This run uses the IHP SG13G2 PDK with a modified .lib file. The gates' delay, capacitance and power values were changed, so the results differ from those of the original IHP SG13G2. The other PDK files (.lef, .gds, wire RC) are unchanged.

[config.mk]
export PLATFORM = ihp-sg13g2
export DESIGN_NAME = store_narrow_unit
export DESIGN_NICKNAME = d
export VERILOG_FILES = /design/src/rtl/store_narrow_unit.sv
export SDC_FILE = /design/constraint.sdc
export NUM_CORES = 1
export LEC_CHECK = 0
export BUFFER_PORTS_ARGS = -buffer_cell sg13g2_buf_2
export CAP_MARGIN = 0
export CORE_ASPECT_RATIO = 0.8
export CORE_MARGIN = 30
export CORE_UTILIZATION = 54
export DETAILED_ROUTE_END_ITERATION = 6
export LIB_FILES = /design/modified/sg13g2_stdcell_typ_1p20V_25C.lib
export PLACE_DENSITY = 0.82
export SLEW_MARGIN = 10
export SYNTH_ARGS = -nofsm -noshare
export SYNTH_HDL_FRONTEND = slang
export SYNTH_SLANG_ARGS = --single-unit
export TNS_END_PERCENT = 30
[constraint.sdc]
create_clock -name clk -period 1.07 [get_ports clk]
set_input_delay 0.2675 -clock clk [delete_from_list [all_inputs] [get_ports clk]]
set_output_delay 0.2675 -clock clk [all_outputs]
set_load 0.01 [all_outputs]
[src/rtl/store_narrow_unit.sv]
// Store narrowing unit: replicates SB/SH/SW data into byte lanes, builds the byte-enable mask
// and issues one memory write over valid/ready. Define STORE_MISALIGN_TRAP_EN to reject misaligned stores.
module store_narrow_unit #(
  parameter int BIG_ENDIAN     = 0,
  parameter int TIMEOUT_CYCLES = 16
) (
  input  logic        clk,
  input  logic        rst,
  input  logic        st_valid,
  output logic        st_ready,
  input  logic [1:0]  st_size,
  input  logic [31:0] st_addr,
  input  logic [31:0] st_data,
  output logic        mem_valid,
  input  logic        mem_ready,
  output logic [31:0] mem_addr,
  output logic [31:0] mem_wdata,
  output logic [3:0]  mem_be,
  output logic        st_done,
  output logic        st_err
);

  // Both handshakes: a transfer happens on a rising edge where valid and ready are both high;
  // mem_valid and its payload stay constant until that edge or a timeout abort.
  typedef enum logic {IDLE = 1'b0, ISSUE = 1'b1} state_e;

  state_e      state_q, state_d;
  logic [31:0] cnt_q, cnt_d;
  logic        mem_valid_q, mem_valid_d;
  logic [31:0] mem_addr_q, mem_addr_d;
  logic [31:0] mem_wdata_q, mem_wdata_d;
  logic [3:0]  mem_be_q, mem_be_d;
  logic        st_done_q, st_done_d;
  logic        st_err_q, st_err_d;

  logic [1:0]  off;
  logic [3:0]  be_le;
  logic [3:0]  be_lane;
  logic [31:0] wdata_n;
  logic        illegal;

  always_comb begin
    off     = st_addr[1:0];
    be_le   = 4'b0000;
    wdata_n = 32'd0;
    unique case (st_size)
      2'b00: begin
        wdata_n = {4{st_data[7:0]}};
        be_le   = 4'b0001 << off;
      end
      2'b01: begin
        // Halfword offset is forced to 0 or 2; a trapped misalignment never reaches memory anyway.
        wdata_n = {2{st_data[15:0]}};
        be_le   = 4'b0011 << {off[1], 1'b0};
      end
      2'b10: begin
        wdata_n = st_data;
        be_le   = 4'b1111;
      end
      default: begin
        wdata_n = 32'd0;
        be_le   = 4'b0000;
      end
    endcase
    be_lane = (BIG_ENDIAN != 0) ? {be_le[0], be_le[1], be_le[2], be_le[3]} : be_le;
`ifdef STORE_MISALIGN_TRAP_EN
    illegal = (st_size == 2'b11) ||
              (st_size == 2'b01 && off[0]) ||
              (st_size == 2'b10 && off != 2'b00);
`else
    illegal = (st_size == 2'b11);
`endif
  end

  always_comb begin
    state_d     = state_q;
    cnt_d       = cnt_q;
    mem_valid_d = mem_valid_q;
    mem_addr_d  = mem_addr_q;
    mem_wdata_d = mem_wdata_q;
    mem_be_d    = mem_be_q;
    st_done_d   = 1'b0;
    st_err_d    = 1'b0;
    unique case (state_q)
      IDLE: begin
        if (st_valid) begin
          if (illegal) begin
            st_err_d = 1'b1;
          end else begin
            state_d     = ISSUE;
            cnt_d       = 32'd0;
            mem_valid_d = 1'b1;
            mem_addr_d  = {st_addr[31:2], 2'b00};
            mem_wdata_d = wdata_n;
            mem_be_d    = be_lane;
          end
        end
      end
      ISSUE: begin
        if (mem_ready) begin
          state_d     = IDLE;
          cnt_d       = 32'd0;
          mem_valid_d = 1'b0;
          mem_be_d    = 4'b0000;
          st_done_d   = 1'b1;
        end else if (TIMEOUT_CYCLES > 0 && cnt_q == 32'(TIMEOUT_CYCLES - 1)) begin
          state_d     = IDLE;
          cnt_d       = 32'd0;
          mem_valid_d = 1'b0;
          mem_be_d    = 4'b0000;
          st_err_d    = 1'b1;
        end else begin
          cnt_d = cnt_q + 32'd1;
        end
      end
    endcase
  end

  always_ff @(posedge clk) begin
    if (rst) begin
      state_q     <= IDLE;
      cnt_q       <= 32'd0;
      mem_valid_q <= 1'b0;
      mem_addr_q  <= 32'd0;
      mem_wdata_q <= 32'd0;
      mem_be_q    <= 4'b0000;
      st_done_q   <= 1'b0;
      st_err_q    <= 1'b0;
    end else begin
      state_q     <= state_d;
      cnt_q       <= cnt_d;
      mem_valid_q <= mem_valid_d;
      mem_addr_q  <= mem_addr_d;
      mem_wdata_q <= mem_wdata_d;
      mem_be_q    <= mem_be_d;
      st_done_q   <= st_done_d;
      st_err_q    <= st_err_d;
    end
  end

  // Ready is low while reset is held and comes up on the first cycle after it.
  assign st_ready  = (state_q == IDLE) && !rst;
  assign mem_valid = mem_valid_q;
  assign mem_addr  = mem_addr_q;
  assign mem_wdata = mem_wdata_q;
  assign mem_be    = mem_be_q;
  assign st_done   = st_done_q;
  assign st_err    = st_err_q;

endmodule

[ihp-sg13g2_excerpts/config.mk]
# Excerpt of ihp-sg13g2/config.mk
# The design's config.mk overrides what is set with ?=.
export DONT_USE_CELLS += \
sg13g2_lgcp_1 \
sg13g2_sighold \
sg13g2_slgcp_1 \
sg13g2_dfrbp_2
export CORE_MARGIN ?= 17.5
export PLACE_DENSITY ?= 0.65
export MIN_ROUTING_LAYER    ?= Metal2
export MAX_ROUTING_LAYER    ?= Metal5
[ihp-sg13g2_excerpts/tech.lef]
# Excerpt of ihp-sg13g2/lef/sg13g2_tech.lef
LAYER Metal2
  TYPE ROUTING ;
  DIRECTION VERTICAL ;
  PITCH 0.48 ;
  WIDTH 0.20 ;
END Metal2
LAYER Metal3
  TYPE ROUTING ;
  DIRECTION HORIZONTAL ;
  PITCH 0.42 ;
  WIDTH 0.20 ;
END Metal3
LAYER Metal4
  TYPE ROUTING ;
  DIRECTION VERTICAL ;
  PITCH 0.48 ;
  WIDTH 0.20 ;
END Metal4
LAYER Metal5
  TYPE ROUTING ;
  DIRECTION HORIZONTAL ;
  PITCH 0.42 ;
  WIDTH 0.20 ;
END Metal5
# Excerpt of ihp-sg13g2/lef/sg13g2_stdcell.lef
SITE CoreSite
  CLASS CORE ;
  SIZE 0.48 BY 3.78 ;
END CoreSite
[ihp-sg13g2_excerpts/setRC.tcl]
# Excerpt of ihp-sg13g2/setRC.tcl
# Resistance in kohm and capacitance in pF, per um of wire. Final timing uses extracted values instead.
set_layer_rc -layer Metal2 -resistance 2.53519E-03 -capacitance 1.69121E-04
set_layer_rc -layer Metal3 -resistance 1.54329E-03 -capacitance 1.82832E-04
set_layer_rc -layer Metal4 -resistance 6.31424E-04 -capacitance 1.66454E-04
set_layer_rc -layer Metal5 -resistance 6.84051E-04 -capacitance 8.57431E-05
set_wire_rc -signal -resistance 2.07259E-03 -capacitance 1.73072E-04
set_wire_rc -clock -resistance 2.48603E-03 -capacitance 1.44812E-04
[ihp-sg13g2_excerpts/modified/cells.lib]
/* Modified .lib (not the original IHP SG13G2 values) */
/* Excerpt of the modified library that the flow read. Cells: for some kinds of gate, the type with
   the most instances after synthesis (run 1). Some cells of the worst setup path after synthesis
   (run 1) are included. Delay tables are given for some arcs of that path, cut to the rows and
   columns near its slews and loads. Where several tables fit an arc's edges, the slowest sets its
   delay; tables that set no delay on this path are left out. Further tables are examples, with
   their first few index points only. Other cells, attributes and tables are omitted. */
/* /design/modified/sg13g2_stdcell_typ_1p20V_25C.lib (modified) */
library (sg13g2_stdcell_typ_1p20V_25C) {
  delay_model : table_lookup;
  capacitive_load_unit (1,pf);
  leakage_power_unit : "1pW";
  time_unit : "1ns";
  voltage_unit : "1V";
  input_threshold_pct_fall : 50;
  input_threshold_pct_rise : 50;
  nom_voltage : 1.2;
  output_threshold_pct_fall : 50;
  output_threshold_pct_rise : 50;
  slew_lower_threshold_pct_fall : 20;
  slew_lower_threshold_pct_rise : 20;
  slew_upper_threshold_pct_fall : 80;
  slew_upper_threshold_pct_rise : 80;
  power_lut_template (POWER_7x7ds1) {
    variable_1 : input_transition_time;
    variable_2 : total_output_net_capacitance;
  }
  lu_table_template (TIMING_DELAY_7x7ds1) {
    variable_1 : input_net_transition;
    variable_2 : total_output_net_capacitance;
  }
  power_lut_template (passive_POWER_7x1ds1) {
    variable_1 : input_transition_time;
  }
  cell (sg13g2_a21o_1) {
    area : 12.7008;
    pin (X) {
      direction : "output";
      function : "((A1*A2)+B1)";
      max_capacitance : 0.3;
      timing () {
        related_pin : "A2";
        timing_sense : positive_unate;
        timing_type : combinational;
        when : "!B1";
        cell_fall (TIMING_DELAY_7x7ds1) {
          index_1 ("0.0186, 0.0966");
          index_2 ("0.001, 0.0234");
          values ( \
            "0.0945198, 0.155131", \
            "0.123896, 0.185125" \
          );
        }
      }
    }
    pin (A1) {
      direction : "input";
      capacitance : 0.00225559;
    }
    pin (A2) {
      direction : "input";
      capacitance : 0.00233009;
    }
    pin (B1) {
      direction : "input";
      capacitance : 0.00218425;
    }
  }
  cell (sg13g2_a21oi_1) {
    area : 9.072;
    cell_leakage_power : 125.925;
    pin (Y) {
      direction : "output";
      function : "!((A1*A2)+B1)";
      max_capacitance : 0.3;
      internal_power () {
        related_pin : "B1";
        rise_power (POWER_7x7ds1) {
          index_1 ("0.0186, 0.0966");
          index_2 ("0.001, 0.0234, 0.039");
          values ( \
            "0.0024914, 0.00298849, 0.00294263", \
            "0.00242536, 0.00271201, 0.00276537" \
          );
        }
      }
    }
    pin (A1) {
      direction : "input";
      capacitance : 0.00250155;
    }
    pin (A2) {
      direction : "input";
      capacitance : 0.00253108;
    }
    pin (B1) {
      direction : "input";
      capacitance : 0.00238898;
    }
  }
  cell (sg13g2_a221oi_1) {
    area : 14.5152;
    pin (Y) {
      direction : "output";
      function : "!((A1*A2)+(B1*B2)+C1)";
      max_capacitance : 0.3;
      timing () {
        related_pin : "B2";
        timing_sense : negative_unate;
        timing_type : combinational;
        when : "(A1 * !A2 * B1 * !C1)";
        cell_rise (TIMING_DELAY_7x7ds1) {
          index_1 ("0.0186, 0.0966");
          index_2 ("0.001, 0.0234");
          values ( \
            "0.100896, 0.288486", \
            "0.128091, 0.317335" \
          );
        }
      }
    }
    pin (A1) {
      direction : "input";
      capacitance : 0.00246224;
    }
    pin (A2) {
      direction : "input";
      capacitance : 0.00249205;
    }
    pin (B1) {
      direction : "input";
      capacitance : 0.00242736;
    }
    pin (B2) {
      direction : "input";
      capacitance : 0.00250709;
    }
    pin (C1) {
      direction : "input";
      capacitance : 0.0023704;
    }
  }
  cell (sg13g2_and2_1) {
    area : 9.072;
    cell_leakage_power : 103.208;
    pin (X) {
      direction : "output";
      function : "(A*B)";
      max_capacitance : 0.3;
    }
    pin (A) {
      direction : "input";
      capacitance : 0.00221203;
    }
    pin (B) {
      direction : "input";
      capacitance : 0.00220642;
    }
  }
  cell (sg13g2_and4_1) {
    area : 14.5152;
    pin (X) {
      direction : "output";
      function : "(A*B*C*D)";
      max_capacitance : 0.3;
      timing () {
        related_pin : "B";
        timing_sense : positive_unate;
        timing_type : combinational;
        cell_fall (TIMING_DELAY_7x7ds1) {
          index_1 ("0.0186, 0.0966");
          index_2 ("0.001, 0.0234, 0.039");
          values ( \
            "0.058673, 0.107698, 0.137407", \
            "0.0905514, 0.140445, 0.170317" \
          );
        }
      }
    }
    pin (A) {
      direction : "input";
      capacitance : 0.0020617;
    }
    pin (B) {
      direction : "input";
      capacitance : 0.00217134;
    }
    pin (C) {
      direction : "input";
      capacitance : 0.00216734;
    }
    pin (D) {
      direction : "input";
      capacitance : 0.00217426;
    }
  }
  cell (sg13g2_buf_1) {
    area : 7.2576;
    cell_leakage_power : 115.833;
    pin (X) {
      direction : "output";
      function : "A";
      max_capacitance : 0.3;
    }
    pin (A) {
      direction : "input";
      capacitance : 0.0026029;
    }
  }
  cell (sg13g2_buf_4) {
    area : 14.5152;
    pin (X) {
      direction : "output";
      function : "A";
      max_capacitance : 1.2;
      timing () {
        related_pin : "A";
        timing_sense : positive_unate;
        timing_type : combinational;
        cell_fall (TIMING_DELAY_7x7ds1) {
          index_1 ("0.0186, 0.0966");
          index_2 ("0.001, 0.0936");
          values ( \
            "0.051829, 0.105116", \
            "0.0828714, 0.136996" \
          );
        }
      }
    }
    pin (A) {
      direction : "input";
      capacitance : 0.00425747;
    }
  }
  cell (sg13g2_buf_8) {
    area : 23.5872;
    pin (X) {
      direction : "output";
      function : "A";
      max_capacitance : 2.4;
      timing () {
        related_pin : "A";
        timing_sense : positive_unate;
        timing_type : combinational;
        cell_fall (TIMING_DELAY_7x7ds1) {
          index_1 ("0.0186, 0.0966, 0.174");
          index_2 ("0.001, 0.1872, 0.312");
          values ( \
            "0.0523239, 0.106725, 0.136371", \
            "0.0831643, 0.138569, 0.168265", \
            "0.103698, 0.160899, 0.190607" \
          );
        }
      }
    }
    pin (A) {
      direction : "input";
      capacitance : 0.00985065;
    }
  }
  cell (sg13g2_dfrbpq_1) {
    area : 48.9888;
    cell_leakage_power : 495.201;
    pin (Q) {
      direction : "output";
      function : "IQ";
      max_capacitance : 0.3;
      timing () {
        related_pin : "CLK";
        timing_sense : non_unate;
        timing_type : rising_edge;
        cell_rise (TIMING_DELAY_7x7ds1) {
          index_1 ("0.0186, 0.0966, 0.174");
          index_2 ("0.001, 0.0234");
          values ( \
            "0.0953503, 0.135149", \
            "0.118269, 0.158418", \
            "0.133927, 0.174003" \
          );
        }
      }
    }
    pin (CLK) {
      direction : "input";
      capacitance : 0.00279738;
      internal_power () {
        rise_power (passive_POWER_7x1ds1) {
          index_1 ("0.0186, 0.0966, 0.174");
          values ( \
            "0.0106049, 0.0102341, 0.0102594" \
          );
        }
      }
    }
    pin (D) {
      direction : "input";
      capacitance : 0.00143382;
    }
    pin (RESET_B) {
      direction : "input";
      capacitance : 0.00513753;
    }
    ff (IQ,IQN) {
      clear : "RESET_B'";
      clocked_on : "CLK";
      next_state : "D";
    }
  }
  cell (sg13g2_inv_1) {
    area : 5.4432;
    cell_leakage_power : 47.2524;
    pin (Y) {
      direction : "output";
      function : "!(A)";
      max_capacitance : 0.3;
      timing () {
        related_pin : "A";
        timing_sense : negative_unate;
        timing_type : combinational;
        cell_rise (TIMING_DELAY_7x7ds1) {
          index_1 ("0.0186, 0.0966");
          index_2 ("0.001, 0.0234, 0.039");
          values ( \
            "0.0152179, 0.0628237, 0.0948214", \
            "0.0294767, 0.0942605, 0.127533" \
          );
        }
      }
    }
    pin (A) {
      direction : "input";
      capacitance : 0.00289612;
    }
  }
  cell (sg13g2_mux2_1) {
    area : 18.144;
    cell_leakage_power : 300.534;
    pin (X) {
      direction : "output";
      function : "(!S*A0)+(S*A1)";
      max_capacitance : 0.3;
      timing () {
        related_pin : "A0";
        timing_sense : positive_unate;
        timing_type : combinational;
        cell_rise (TIMING_DELAY_7x7ds1) {
          index_1 ("0.0186, 0.0966, 0.174");
          index_2 ("0.001, 0.0234");
          values ( \
            "0.0668757, 0.126655", \
            "0.0969375, 0.156998", \
            "0.117394, 0.178211" \
          );
        }
      }
    }
    pin (A0) {
      direction : "input";
      capacitance : 0.00250249;
    }
    pin (A1) {
      direction : "input";
      capacitance : 0.00259615;
    }
    pin (S) {
      direction : "input";
      capacitance : 0.00454528;
    }
  }
  cell (sg13g2_nand2_1) {
    area : 7.2576;
    cell_leakage_power : 125.118;
    pin (Y) {
      direction : "output";
      function : "!(A*B)";
      max_capacitance : 0.3;
      timing () {
        related_pin : "A";
        timing_sense : negative_unate;
        timing_type : combinational;
        cell_fall (TIMING_DELAY_7x7ds1) {
          index_1 ("0.0186, 0.0966");
          index_2 ("0.001, 0.0234, 0.039");
          values ( \
            "0.0189941, 0.0782095, 0.118366", \
            "0.0333467, 0.104327, 0.145012" \
          );
        }
      }
      internal_power () {
        related_pin : "B";
        rise_power (POWER_7x7ds1) {
          index_1 ("0.0186, 0.0966");
          index_2 ("0.001, 0.0234, 0.039");
          values ( \
            "0.0022826, 0.00245524, 0.00242636", \
            "0.00210409, 0.00229595, 0.00230203" \
          );
        }
      }
    }
    pin (A) {
      direction : "input";
      capacitance : 0.00317452;
    }
    pin (B) {
      direction : "input";
      capacitance : 0.00327593;
    }
  }
  cell (sg13g2_nand2b_1) {
    area : 9.072;
    pin (Y) {
      direction : "output";
      function : "!(!A_N*B)";
      max_capacitance : 0.3;
      timing () {
        related_pin : "A_N";
        timing_sense : positive_unate;
        timing_type : combinational;
        cell_rise (TIMING_DELAY_7x7ds1) {
          index_1 ("0.0186, 0.0966");
          index_2 ("0.001, 0.0234");
          values ( \
            "0.0328166, 0.0740647", \
            "0.0538279, 0.0954356" \
          );
        }
      }
    }
    pin (A_N) {
      direction : "input";
      capacitance : 0.0024664;
    }
    pin (B) {
      direction : "input";
      capacitance : 0.00332791;
    }
  }
  cell (sg13g2_nor2_1) {
    area : 7.2576;
    cell_leakage_power : 77.9481;
    pin (Y) {
      direction : "output";
      function : "!(A+B)";
      max_capacitance : 0.3;
      timing () {
        related_pin : "A";
        timing_sense : negative_unate;
        timing_type : combinational;
        cell_rise (TIMING_DELAY_7x7ds1) {
          index_1 ("0.0186, 0.0966");
          index_2 ("0.001, 0.0234");
          values ( \
            "0.0239103, 0.0985627", \
            "0.037398, 0.116303" \
          );
        }
      }
    }
    pin (A) {
      direction : "input";
      capacitance : 0.00304068;
    }
    pin (B) {
      direction : "input";
      capacitance : 0.00291906;
    }
  }
  cell (sg13g2_o21ai_1) {
    area : 9.072;
    cell_leakage_power : 121.574;
    pin (Y) {
      direction : "output";
      function : "!((A1+A2)*B1)";
      max_capacitance : 0.3;
      timing () {
        related_pin : "A1";
        timing_sense : negative_unate;
        timing_type : combinational;
        cell_rise (TIMING_DELAY_7x7ds1) {
          index_1 ("0.0186, 0.0966");
          index_2 ("0.001, 0.0234");
          values ( \
            "0.035426, 0.118522", \
            "0.0505346, 0.135697" \
          );
        }
      }
    }
    pin (A1) {
      direction : "input";
      capacitance : 0.0034727;
    }
    pin (A2) {
      direction : "input";
      capacitance : 0.00344082;
    }
    pin (B1) {
      direction : "input";
      capacitance : 0.00330592;
    }
  }
  cell (sg13g2_or4_1) {
    area : 14.5152;
    cell_leakage_power : 130.314;
    pin (X) {
      direction : "output";
      function : "(A+B+C+D)";
      max_capacitance : 0.3;
      timing () {
        related_pin : "A";
        timing_sense : positive_unate;
        timing_type : combinational;
        cell_rise (TIMING_DELAY_7x7ds1) {
          index_1 ("0.0186, 0.0966");
          index_2 ("0.001, 0.0234, 0.039");
          values ( \
            "0.0412055, 0.0836865, 0.110639", \
            "0.0674843, 0.109872, 0.136834" \
          );
        }
      }
    }
    pin (A) {
      direction : "input";
      capacitance : 0.00245846;
    }
    pin (B) {
      direction : "input";
      capacitance : 0.00237229;
    }
    pin (C) {
      direction : "input";
      capacitance : 0.00234117;
    }
    pin (D) {
      direction : "input";
      capacitance : 0.00226318;
    }
  }
  cell (sg13g2_tiehi) {
    area : 7.2576;
    cell_leakage_power : 59.8081;
    pin (L_HI) {
      direction : "output";
      function : "1";
    }
  }
  cell (sg13g2_xor2_1) {
    area : 14.5152;
    cell_leakage_power : 147.854;
    pin (X) {
      direction : "output";
      function : "(A^B)";
      max_capacitance : 0.3;
      timing () {
        related_pin : "A";
        timing_sense : non_unate;
        timing_type : combinational;
        cell_rise (TIMING_DELAY_7x7ds1) {
          index_1 ("0.0186, 0.0966, 0.174");
          index_2 ("0.001, 0.0234, 0.039");
          values ( \
            "0.038172, 0.123934, 0.182671", \
            "0.0567707, 0.145449, 0.204378", \
            "0.0681525, 0.16356, 0.222982" \
          );
        }
      }
    }
    pin (A) {
      direction : "input";
      capacitance : 0.0052282;
    }
    pin (B) {
      direction : "input";
      capacitance : 0.00467341;
    }
  }
}
(results with the modified .lib)
# Cells and area after synthesis (run 1), for the excerpt's cell types
[synth_cells_by_type]
columns = ["cell", "count", "area_um2"]
rows = [
  ["dfrbpq_1", 102, 4996.9],
  ["nand2_1", 94, 682.2],
  ["a21oi_1", 62, 562.5],
  ["nor2_1", 35, 254.0],
  ["inv_1", 35, 190.5],
  ["a221oi_1", 33, 479.0],
  ["o21ai_1", 33, 299.4],
  ["and2_1", 32, 290.3],
  ["buf_1", 30, 217.7],
  ["nand2b_1", 12, 108.9],
  ["and4_1", 9, 130.6],
  ["xor2_1", 9, 130.6],
  ["a21o_1", 5, 63.5],
  ["buf_8", 4, 94.3],
  ["buf_4", 4, 58.1],
  ["or4_1", 3, 43.5],
  ["mux2_1", 1, 18.1],
  ["tiehi", 1, 7.3],
  ["other types (15)", 83, 852.7],
  ["all cells", 587, 9480.1],
]

# Slew, load and delay along the worst setup path after synthesis (run 1)
# OpenSTA, ideal clock, no wires.
[synth_path_start]
path_kind = "input to register"
port_arrival_ns = 0.2675
[synth_arcs]
columns = ["cell", "pins", "edges", "input_slew_ns", "fanout", "load_pF", "arc_delay_ns"]
rows = [
  ["buf_2", "A->X", "rise->rise", 0.0000, 7, 0.0218, 0.0655],
  ["nand2_1", "A->Y", "rise->fall", 0.0456, 4, 0.0126, 0.0566],
  ["a21o_1", "A2->X", "fall->fall", 0.0537, 1, 0.0041, 0.1161],
  ["buf_4", "A->X", "fall->fall", 0.0291, 6, 0.0182, 0.0659],
  ["and4_1", "B->X", "fall->fall", 0.0243, 1, 0.0097, 0.0800],
  ["buf_8", "A->X", "fall->fall", 0.0372, 9, 0.0271, 0.0673],
  ["a221oi_1", "B2->Y", "fall->rise", 0.0218, 1, 0.0025, 0.1146],
  ["nand2b_1", "A_N->Y", "rise->rise", 0.0952, 1, 0.0014, 0.0542],
]
[synth_path_end]
t_arrival_ns = 0.8878
required_time_ns = 1.0000
setup_slack_ns = 0.1122

(results with the modified .lib)
==> results of run 1 <==
-- area by class of cell --
class                   instances  area (um2)  area share, %
repair buffers                206        1900           15.2
inverters                      35         191           1.53
tie cells                     104         755           6.06
multi-input cells             399        3810           30.6
clock buffers                  17         749           6.02
clock inverters                10        54.4          0.437
flip-flops and latches        102        5000           40.1
-- logic make-up after synthesis --
kind of cell,Yosys count
and+or+nand+nor,248
buffers and inverters,84
muxes,1
other,2
DFF,102
AOI/OAI and AO/OA,138
xor gates and xnor gates,12
-- placed cells by master, fill, tap and decap left out --
cell      Yosys  layout
a21o_1        5       5
a21oi_1      62      62
a21oi_2       2       2
a221oi_1     33      33
a22oi_1       3       3
and2_1       32      32
and3_2        1       1
and4_1        9       9
buf_1        30      47
buf_16        0      16
buf_2        11     150
buf_4         4       2
buf_8         4       8
dfrbpq_1    102     102
inv_1        35      45
mux2_1        1       1
nand2_1      94      94
nand2b_1     12      12
nand2b_2      1       1
nand3_1      15      15
nand3b_1      1       1
nand4_1      18      18
nor2_1       35      35
nor2b_1       9       9
nor3_1        5       5
nor4_1        9       9
o21ai_1      33      33
or2_1         2       2
or3_1         2       2
or4_1         3       3
tiehi         1     102
tielo         1       2
xnor2_1       3       3
xor2_1        9       9
-- per-layer routing --
| layer | routed length, um | up-vias | share of wire (%) |
|---|---|---|---|
| Metal5 | 20 | - | 0.085 |
| Metal4 | 799 | 2 | 3.4 |
| Metal3 | 10200 | 159 | 44 |
| Metal2 | 12400 | 2241 | 53 |
| Metal1 | - | 2555 | - |
-- through the flow --
stage / hold WS, ns / total power, uW / setup slack, ns / std cells / cell area [um2]
detailed placement: 0.177 / 6210 / 0.00103 / 846 / 11600
finish: 0.137 / 11100 / 0.0580 / 873 / 12500
CTS: 0.117 / 11100 / 0.0658 / 873 / 12500
floorplan: 0.166 / 5680 / 0.112 / 689 / 10200
global route: 0.107 / 11400 / 0.00331 / 873 / 12500
global placement: 0.172 / 6180 / 0.0884 / 846 / 11600
-- sequential cells by signal, summed over array words and instances, names as in the netlist --
signal	flops
mem_valid	1
st_err	1
state_q	1
mem_be	4
mem_wdata	32
st_done	1
mem_addr	30
cnt_q	32
-- power groups by stage --
stage / clock network [uW] / registers [uW] / logic, uW
5_1_grt: 5090 / 5230 / 1040
3_3_place_gp: 0 / 5250 / 922
2_1_floorplan: 0 / 5280 / 399
4_1_cts: 4960 / 5230 / 953
3_5_place_dp: 0 / 5260 / 946
6_report: 4910 / 5230 / 959
-- worst register-to-register path, stage delays in order, from the launching register on --
cell and delay [ns]:
dfrbpq_1 0.14, and4_1 0.22, and4_1 0.16, and4_1 0.21, buf_1 0.11, nand4_1 0.07, nand2b_1 0.03
-- synth_stat cells --
master	number	area share, %
a221oi_1	33	5.1
inv_1	35	2.0
and4_1	9	1.4
nand3_1	15	1.4
buf_8	4	1.0
or3_1	2	0.27
nor3_1	5	0.48
a21o_1	5	0.67
tiehi	1	0.077
nand4_1	18	2.1
a22oi_1	3	0.34
and2_1	32	3.1
or4_1	3	0.46
a21oi_1	62	5.9
xor2_1	9	1.4
xnor2_1	3	0.46
buf_1	30	2.3
or2_1	2	0.19
nor2b_1	9	0.86
a21oi_2	2	0.31
buf_2	11	1.1
buf_4	4	0.61
dfrbpq_1	102	53
nand2b_2	1	0.15
mux2_1	1	0.19
nor2_1	35	2.7
nand2_1	94	7.2
tielo	1	0.077
nor4_1	9	1.0
o21ai_1	33	3.2
nand3b_1	1	0.13
nand2b_1	12	1.1
and3_2	1	0.13
-- final timing paths --
kind	cells after the start	end	slack, ns
max	6	cnt_q[23]$_SDFFE_PP0P_	0.06
min	3	mem_addr[26]$_SDFFE_PP0P_	0.14
max reg2reg	6	cnt_q[23]$_SDFFE_PP0P_	0.06
min reg2reg	2	mem_wdata[23]$_SDFFE_PP0P_	0.19
==> results_dict.tcl, run 1 <==
set metrics [dict create \
    dp_hpwl_um 19000 \
    timing.final.crit_share_pct 94.6 \
    timing.final.max_slew_violations 0 \
    post_cts_resized 0 \
    nNetsFinal 935 \
    worst_path_max_delay_cell "and4_1" \
    cts.hold.buffers_added 0 \
    synth_compound_area_share_pct 15.5 \
    route.detailed.wl_per_inst_um 26.9 \
    cp_cell_sequence "and4_1, and4_1, and4_1, buf_1, nand4_1, nand2b_1" \
    grt_max_degree 17 \
    pwr-share-seq_pct 47.1 \
    floorplan.die.height_um 179 \
    metal2_track_demand_over_resource_in_global_routing_pct 21.8 \
    viasPerCell 5.68 \
    timing.critical_path.from "cnt_q[1]$_SDFFE_PP0P_" \
    fin_util_pct 71.9 \
    die-width_um 208 \
    total_leakage_power_uw 0.399 \
    synth_simple_gate_area_share_pct 22.7 \
    crit_path_max_fanout 7 \
    final_antenna_net_count 0 \
    clock_tree_from_tritoncts "done" \
    worst_setup_path_start_kind "register" \
    timing_worst_slew_pin_value_ns 0.211 \
    die_area_um2 37200 \
    cts_setup_buffers 0 \
    path_class "register to register" \
    power_density_nw_per_um2 891 \
    final_layout_fill_cell_count 802 \
    path_delay_family "simple AND/OR/NAND/NOR gates" \
    cts_root_buffer "buf_8" \
    fin_skew_ns 0.00615 \
    drive_gt1_share_pct 20.6 \
    path_clk_slew_ns 0.02 \
    gpl.final_weighted_congestion 0.606 \
    globalRoute.totalOverflow 0 \
    run_status "finished with violations" \
    timing.critical_path.buf_inv 1 \
    timing_hold_violations_final 0 \
    grt_antenna_before_repair 0 \
    cts.htree.levels 4 \
    row_count 31 \
    port-buffer-count 139 \
    yosys_register_bits 102 \
    rsz0062_at_grt "no" \
    layout-area-overhead-vs-synth_pct 31.3 \
    net-switching-power_uw 1720 \
    worst_hold_startpoint "st_addr[26]" \
    grt.total_usage_pct 8.47 \
    synthesis.area_um2 9480 \
    power_frac_clock_pct 44.3 \
    setup_total_negative_slack_ns 0 \
    pins_over_their_fanout_limit 1 \
    top_usage_layer "Metal2" \
    insertion_delay_ns 0.25 \
    avgSynthCellArea_um2 16.2 \
    swShare_pct 15.5 \
    drt_drc_violations_left 0 \
    slew_headroom_pct 91.6 \
    worst_ep_required_time_ns 1.25 \
    fp.coreArea_um2 17300 \
    cts-buffers-inserted 17 \
    hold_path.class "input port to register" \
    synth.area.mux_share_pct 0.191 \
    slowest_delay_ns 0.22 \
    timing.max_cap.violations 0 \
    use_metal4_pct 0 \
    largest_family_of_logic_cells_by_synthesized_area "simple AND/OR/NAND/NOR gates" \
    drtIter0Drc 296 \
    detailroute.via_count 4957 \
    report.final.setup_viol 0 \
    vias_in_the_first_global_route 5073 \
    yosys.area_share.xor_xnor_pct 1.84 \
    yosysSeqAreaShare_pct 52.7 \
    num_io_pins 142 \
    drt-total-wl_um 23500 \
    comb_power_share_pct 8.6 \
    clk_path_buf_depth 2 \
    yosys_warnings 1 \
    cts.sink_count 102 \
    start_util_pct 54.7 \
    syn_inst 587 \
    max_freq_ghz 0.988 \
    drt_pre_antenna_iters 5 \
    grt.metal3_usage_pct 13.0 \
    critical_path.most_common_cell "and4_1" \
    well_tap_count 0 \
    max-vdd-ir-drop_uv 54200 \
    grt_first_pass_wirelength_um 35400 \
    post-route-min-period_ns 1.01 \
    failed_checks "fanout limit" \
    worst-endpoint-arrival_ns 1.19 \
    antenna-diode-count 0 \
    critPathCaptureType "register" \
    post_synth_num_cell_types 33 \
    internal-power_uw 9380 \
    rr_startpoint "cnt_q[1]$_SDFFE_PP0P_" \
]
Note: power is estimated with default switching activity, not from simulation.
==> inputs of run 2 (changes only) <==
CORE_UTILIZATION = 50   (was 54)
PLACE_DENSITY = 0.77   (was 0.82)
(results with the modified .lib)
==> run 2 against run 1 <==
Final cell count decreased by 0.23%; critical path type unchanged; wire length grew 0.38%; die area is 5.5% higher; sequential share of layout area grew 0.15 points; highest routed layer is now Metal4; non-clock buffer count fell by 2; global-route usage fell by 0.49 points; first-iteration DRC count decreased by 10%; worst hold slack lost 0.0050 ns; clock power hardly changed; sequential power barely moved; the flow still finishes with violations (fanout limit); utilization decreased by 5.1 points.
==> results_dict.tcl, run 2 (synthesized netlist as in run 1, its figures left out) <==
set metrics [dict create \
    slowest_delay_ns 0.24 \
    clock_tree_from_tritoncts "done" \
    num_io_pins 142 \
    fp.coreArea_um2 18600 \
    failed_checks "fanout limit" \
    fin_util_pct 66.8 \
    worst_path_max_delay_cell "and4_1" \
    max_freq_ghz 1.00 \
    drive_gt1_share_pct 20.3 \
    timing_hold_violations_final 0 \
    pins_over_their_fanout_limit 1 \
    nNetsFinal 933 \
    drt_pre_antenna_iters 4 \
    drt-total-wl_um 23600 \
    max-vdd-ir-drop_uv 20100 \
    cts_root_buffer "buf_8" \
    well_tap_count 0 \
    viasPerCell 5.69 \
    globalRoute.totalOverflow 0 \
    multiInputGateArea_um2 3810 \
    path_clk_slew_ns 0.02 \
    timing.final.ws_setup_ns 0.0718 \
    depth_of_the_worst_register_to_register_path 6 \
    report.final.setup_viol 0 \
    final_layout_fill_cell_count 934 \
    cts_setup_buffers 0 \
    row_count 32 \
    mostFrequentLayoutCell "buf_2" \
    setup_total_negative_slack_ns 0 \
    internal-power_uw 9360 \
    port-buffer-count 139 \
    cts.htree.levels 4 \
    timing.max_cap.violations 0 \
    worst-endpoint-arrival_ns 1.18 \
    timing.final.crit_share_pct 93.3 \
    route.detailed.wl_per_inst_um 27.1 \
    cts-buffers-inserted 17 \
    timing.critical_path.buf_inv 1 \
    run_status "finished with violations" \
    critical_path.most_common_cell "and4_1" \
    start_util_pct 51.0 \
    critPathCaptureType "register" \
    hold_path.class "input port to register" \
    drtIter0Drc 266 \
    dp_hpwl_um 19300 \
    swShare_pct 15.5 \
    grt.metal3_usage_pct 12.4 \
    net-switching-power_uw 1720 \
    path_delay_family "simple AND/OR/NAND/NOR gates" \
    slew_headroom_pct 91.5 \
    min_delay_path_depth 3 \
    cp.depth 6 \
    die_area_um2 39200 \
    timing_worst_slew_pin_value_ns 0.214 \
    die-width_um 214 \
    timing.final.max_slew_violations 0 \
    antenna-diode-count 0 \
    cp_cell_sequence "and4_1, and4_1, and4_1, buf_1, nand4_1, nand2b_1" \
    post_cts_resized 0 \
    worst_setup_path_start_kind "register" \
    rr_startpoint "cnt_q[15]$_SDFFE_PP0P_" \
    comb_power_share_pct 8.5 \
    pwr-share-seq_pct 47.1 \
    top_usage_layer "Metal2" \
    final_antenna_net_count 0 \
    layout-area-overhead-vs-synth_pct 30.9 \
    drt_drc_violations_left 0 \
    rr_endpoint "cnt_q[23]$_SDFFE_PP0P_" \
    power_density_nw_per_um2 894 \
    metal2_track_demand_over_resource_in_global_routing_pct 20.2 \
    total_leakage_power_uw 0.472 \
    power_frac_clock_pct 44.4 \
    area.sequential_um2 5000 \
    gpl.final_weighted_congestion 0.552 \
    post-route-min-period_ns 0.998 \
    min_to "st_done$_SDFF_PP0_" \
    insertion_delay_ns 0.26 \
    floorplan.die.height_um 183 \
    fin_skew_ns 0.00379 \
    clk_path_buf_depth 2 \
    detailroute.via_count 4957 \
    grt_max_degree 17 \
    worst_ep_required_time_ns 1.26 \
    grt_first_pass_wirelength_um 35000 \
    path_class "register to register" \
    use_metal4_pct 0.100 \
    grt_antenna_before_repair 0 \
    cts.sink_count 102 \
    worst_hold_startpoint "mem_ready" \
    final_cell_mix "buf_2 (150), dfrbpq_1 (102), tiehi (102)" \
    rsz0062_at_grt "no" \
    vias_in_the_first_global_route 5038 \
    crit_path_max_fanout 8 \
    cts.hold.buffers_added 0 \
    grt.total_usage_pct 7.97 \
    regToRegSetupSlack_ns 0.07 \
    place_worst_setup_slack_ns 0.0438 \
]
## run 2: changes by cell type in the layout (fill, tap and decap cells not counted)
| cell | delta |
|---|---|
| buf_1 | +1 |
| buf_4 | -2 |
| buf_8 | -1 |
## run 2: worst max path at each step
stage	from	end	slack, ns
finish	cnt_q[15]$_SDFFE_PP0P_	cnt_q[23]$_SDFFE_PP0P_	0.07
detailed placement	st_size[1]	cnt_q[23]$_SDFFE_PP0P_	0.04
floorplan	st_size[0]	cnt_q[24]$_SDFFE_PP0P_	0.11
global route	cnt_q[15]$_SDFFE_PP0P_	cnt_q[23]$_SDFFE_PP0P_	0.03
global placement	st_size[1]	cnt_q[23]$_SDFFE_PP0P_	0.07
CTS	cnt_q[15]$_SDFFE_PP0P_	cnt_q[23]$_SDFFE_PP0P_	0.10
## run 2: through the flow
| stage | std cells | hold slack (ns) | instance area, um2 | total power, uW |
|---|---|---|---|---|
| global placement | 844 | 0.174 | 11600 | 6170 |
| floorplan | 689 | 0.166 | 10200 | 5680 |
| finish | 871 | 0.132 | 12400 | 11100 |
| detailed placement | 844 | 0.185 | 11600 | 6200 |
| global route | 871 | 0.114 | 12400 | 11400 |
| CTS | 871 | 0.118 | 12400 | 11100 |
## run 2: final cells by class
cell class                      count  share of cell area, %
Sequential cell                   102                   40.3
Inverter                           35                   1.54
Clock buffer                       17                   6.04
Multi-Input combinational cell    399                   30.7
Timing Repair Buffer              204                   14.9
Tie cell                          104                   6.08
Clock inverter                     10                  0.439
## run 2: routing by layer
layer / part of all wire [%] / routed length, um / vias up
Metal1: - / - / 2564
Metal2: 55 / 12900 / 2288
Metal3: 43 / 10100 / 105
Metal4: 2.0 / 476 / 0
Metal5: 0 / 0 / -
## run 2: power groups by stage
stage / clock network (uW) / logic (uW) / registers (uW)
2_1_floorplan: 0 / 399 / 5280
3_3_place_gp: 0 / 912 / 5260
4_1_cts: 4970 / 940 / 5220
3_5_place_dp: 0 / 935 / 5260
5_1_grt: 5110 / 1030 / 5230
6_report: 4920 / 942 / 5220
## run 2: tightest hold or removal path: stages
cell	delay, ns
buf_2	0.06
nand2_1	0.02
nor2_1	0.02
==> inputs of run 3 (changes only) <==
CORE_ASPECT_RATIO = 0.75   (was 0.8)
(results with the modified .lib)
==> run 3 against run 2 <==
The flow still finishes with violations (fanout limit); setup slack got worse by 0.013 ns; sequential share of layout area decreased by 0.065 points; clock power about the same; critical endpoint is now cnt_q[30]$_SDFFE_PP0P_; largest power group unchanged.
==> results_dict.tcl, run 3 (synthesized netlist as in run 1, its figures left out) <==
set metrics [dict create \
    layout-area-overhead-vs-synth_pct 31.1 \
    post-route-min-period_ns 1.01 \
    mostFrequentLayoutCell "buf_2" \
    total_leakage_power_uw 0.477 \
    crit_path_max_fanout 7 \
    drt-total-wl_um 23400 \
    worst_hold_startpoint "mem_ready" \
    worst-endpoint-arrival_ns 1.20 \
    final_antenna_net_count 0 \
    cts.sink_count 102 \
    cp_cell_sequence "and4_1, buf_1, nand4_1, nor4_2, mux2_1, a21o_1" \
    start_util_pct 51.1 \
    viasPerCell 5.72 \
    worst_path_max_delay_cell "and4_1" \
    timing.final.crit_share_pct 94.5 \
    max-vdd-ir-drop_uv 24700 \
    min_to "st_done$_SDFF_PP0_" \
    fin_skew_ns 0.00430 \
    drive_gt1_share_pct 20.3 \
    gpl.final_weighted_congestion 0.568 \
    multiInputGateArea_um2 3820 \
    clock_tree_from_tritoncts "done" \
    place_worst_setup_slack_ns 0.0286 \
    die-width_um 219 \
    setup_total_negative_slack_ns 0 \
    regToRegSetupSlack_ns 0.06 \
    rsz0062_at_grt "no" \
    vias_in_the_first_global_route 5136 \
    min_delay_path_depth 3 \
    failed_checks "fanout limit" \
    slowest_delay_ns 0.17 \
    timing.critical_path.buf_inv 1 \
    report.final.setup_viol 0 \
    antenna-diode-count 0 \
    nNetsFinal 938 \
    final_layout_fill_cell_count 890 \
    timing.final.max_slew_violations 0 \
    cts_setup_buffers 0 \
    route.detailed.wl_per_inst_um 26.8 \
    run_status "finished with violations" \
    area.sequential_um2 5000 \
    die_area_um2 39300 \
    path_clk_slew_ns 0.02 \
    drt_drc_violations_left 0 \
    well_tap_count 0 \
    worst_ep_required_time_ns 1.26 \
    drt_pre_antenna_iters 5 \
    grt_max_degree 17 \
    path_delay_family "simple AND/OR/NAND/NOR gates" \
    globalRoute.totalOverflow 0 \
    critPathCaptureType "register" \
    detailroute.via_count 5010 \
    floorplan.die.height_um 179 \
    rr_endpoint "cnt_q[30]$_SDFFE_PP0P_" \
    grt_first_pass_wirelength_um 35500 \
    rr_startpoint "cnt_q[0]$_SDFFE_PP0P_" \
    path_class "register to register" \
    final_cell_mix "buf_2 (149), dfrbpq_1 (102), tiehi (102)" \
    row_count 31 \
    cts.htree.levels 4 \
    dp_hpwl_um 19200 \
    cts_root_buffer "buf_8" \
    num_io_pins 142 \
    port-buffer-count 139 \
    insertion_delay_ns 0.26 \
    pins_over_their_fanout_limit 1 \
    grt.total_usage_pct 7.99 \
    worst_setup_path_start_kind "register" \
    hold_path.class "input port to register" \
    cts-buffers-inserted 17 \
    max_freq_ghz 0.989 \
    grt_antenna_before_repair 0 \
    slew_headroom_pct 91.7 \
    fp.coreArea_um2 18600 \
    power_density_nw_per_um2 890 \
    timing.max_cap.violations 0 \
    clk_path_buf_depth 2 \
    timing.final.ws_setup_ns 0.0591 \
    drtIter0Drc 336 \
    depth_of_the_worst_register_to_register_path 6 \
    timing_hold_violations_final 0 \
    timing_worst_slew_pin_value_ns 0.207 \
]
-- run 3: metal layers --
layer	up-vias	routed length, um	GRT usage, %
Metal5	-	1	0
Metal4	2	796	0.0682
Metal3	154	10200	12.2
Metal2	2279	12500	20.7
Metal1	2575	-	-
-- run 3: stage by stage --
| stage | util [%] | area, um2 | total power [uW] | std cells | hold WS, ns |
|---|---|---|---|---|---|
| global route | 66.9 | 12400 | 11300 | 876 | 0.111 |
| CTS | 66.9 | 12400 | 11100 | 876 | 0.108 |
| floorplan | - | 10200 | 5680 | 689 | 0.166 |
| finish | 66.9 | 12400 | 11100 | 876 | 0.130 |
| global placement | 62.5 | 11600 | 6160 | 849 | 0.181 |
| detailed placement | 62.5 | 11600 | 6190 | 849 | 0.185 |
-- run 3: cell type report --
type | instances | area share, %
Clock buffer | 17 | 6.03
Tie cell | 104 | 6.07
Multi-Input combinational cell | 399 | 30.8
Timing Repair Buffer | 209 | 15.0
Sequential cell | 102 | 40.2
Inverter | 35 | 1.53
Clock inverter | 10 | 0.438
-- run 3: worst max path at each step --
stage,end,cells after the start,startpoint,slack (ns)
detailed placement,mem_addr[9]$_SDFFE_PP0P_,9,st_size[0],0.03
finish,cnt_q[30]$_SDFFE_PP0P_,6,cnt_q[0]$_SDFFE_PP0P_,0.06
global placement,mem_addr[22]$_SDFFE_PP0P_,9,st_size[1],0.09
floorplan,cnt_q[24]$_SDFFE_PP0P_,8,st_size[0],0.11
global route,cnt_q[23]$_SDFFE_PP0P_,6,cnt_q[15]$_SDFFE_PP0P_,0.007
CTS,cnt_q[30]$_SDFFE_PP0P_,6,cnt_q[0]$_SDFFE_PP0P_,0.04
-- run 3: timing repair --
action	in CTS	in global routing
hold buffers	0	0
setup endpoints to repair	0	3
gates resized for setup	0	2
-- run 3: report_power, final --
part           switching, uW  total [uW]  internal [uW]
sequential              64.4        5230           5160
combinational            457         936            479
clock                   1190        4900           3710
total                   1710       11100           9350
-- run 3: worst reg2reg max path, stage delays in order, from the launching register on --
cell	delay, ns
dfrbpq_1	0.15
and4_1	0.17
buf_1	0.12
nand4_1	0.14
nor4_2	0.11
mux2_1	0.16
a21o_1	0.10
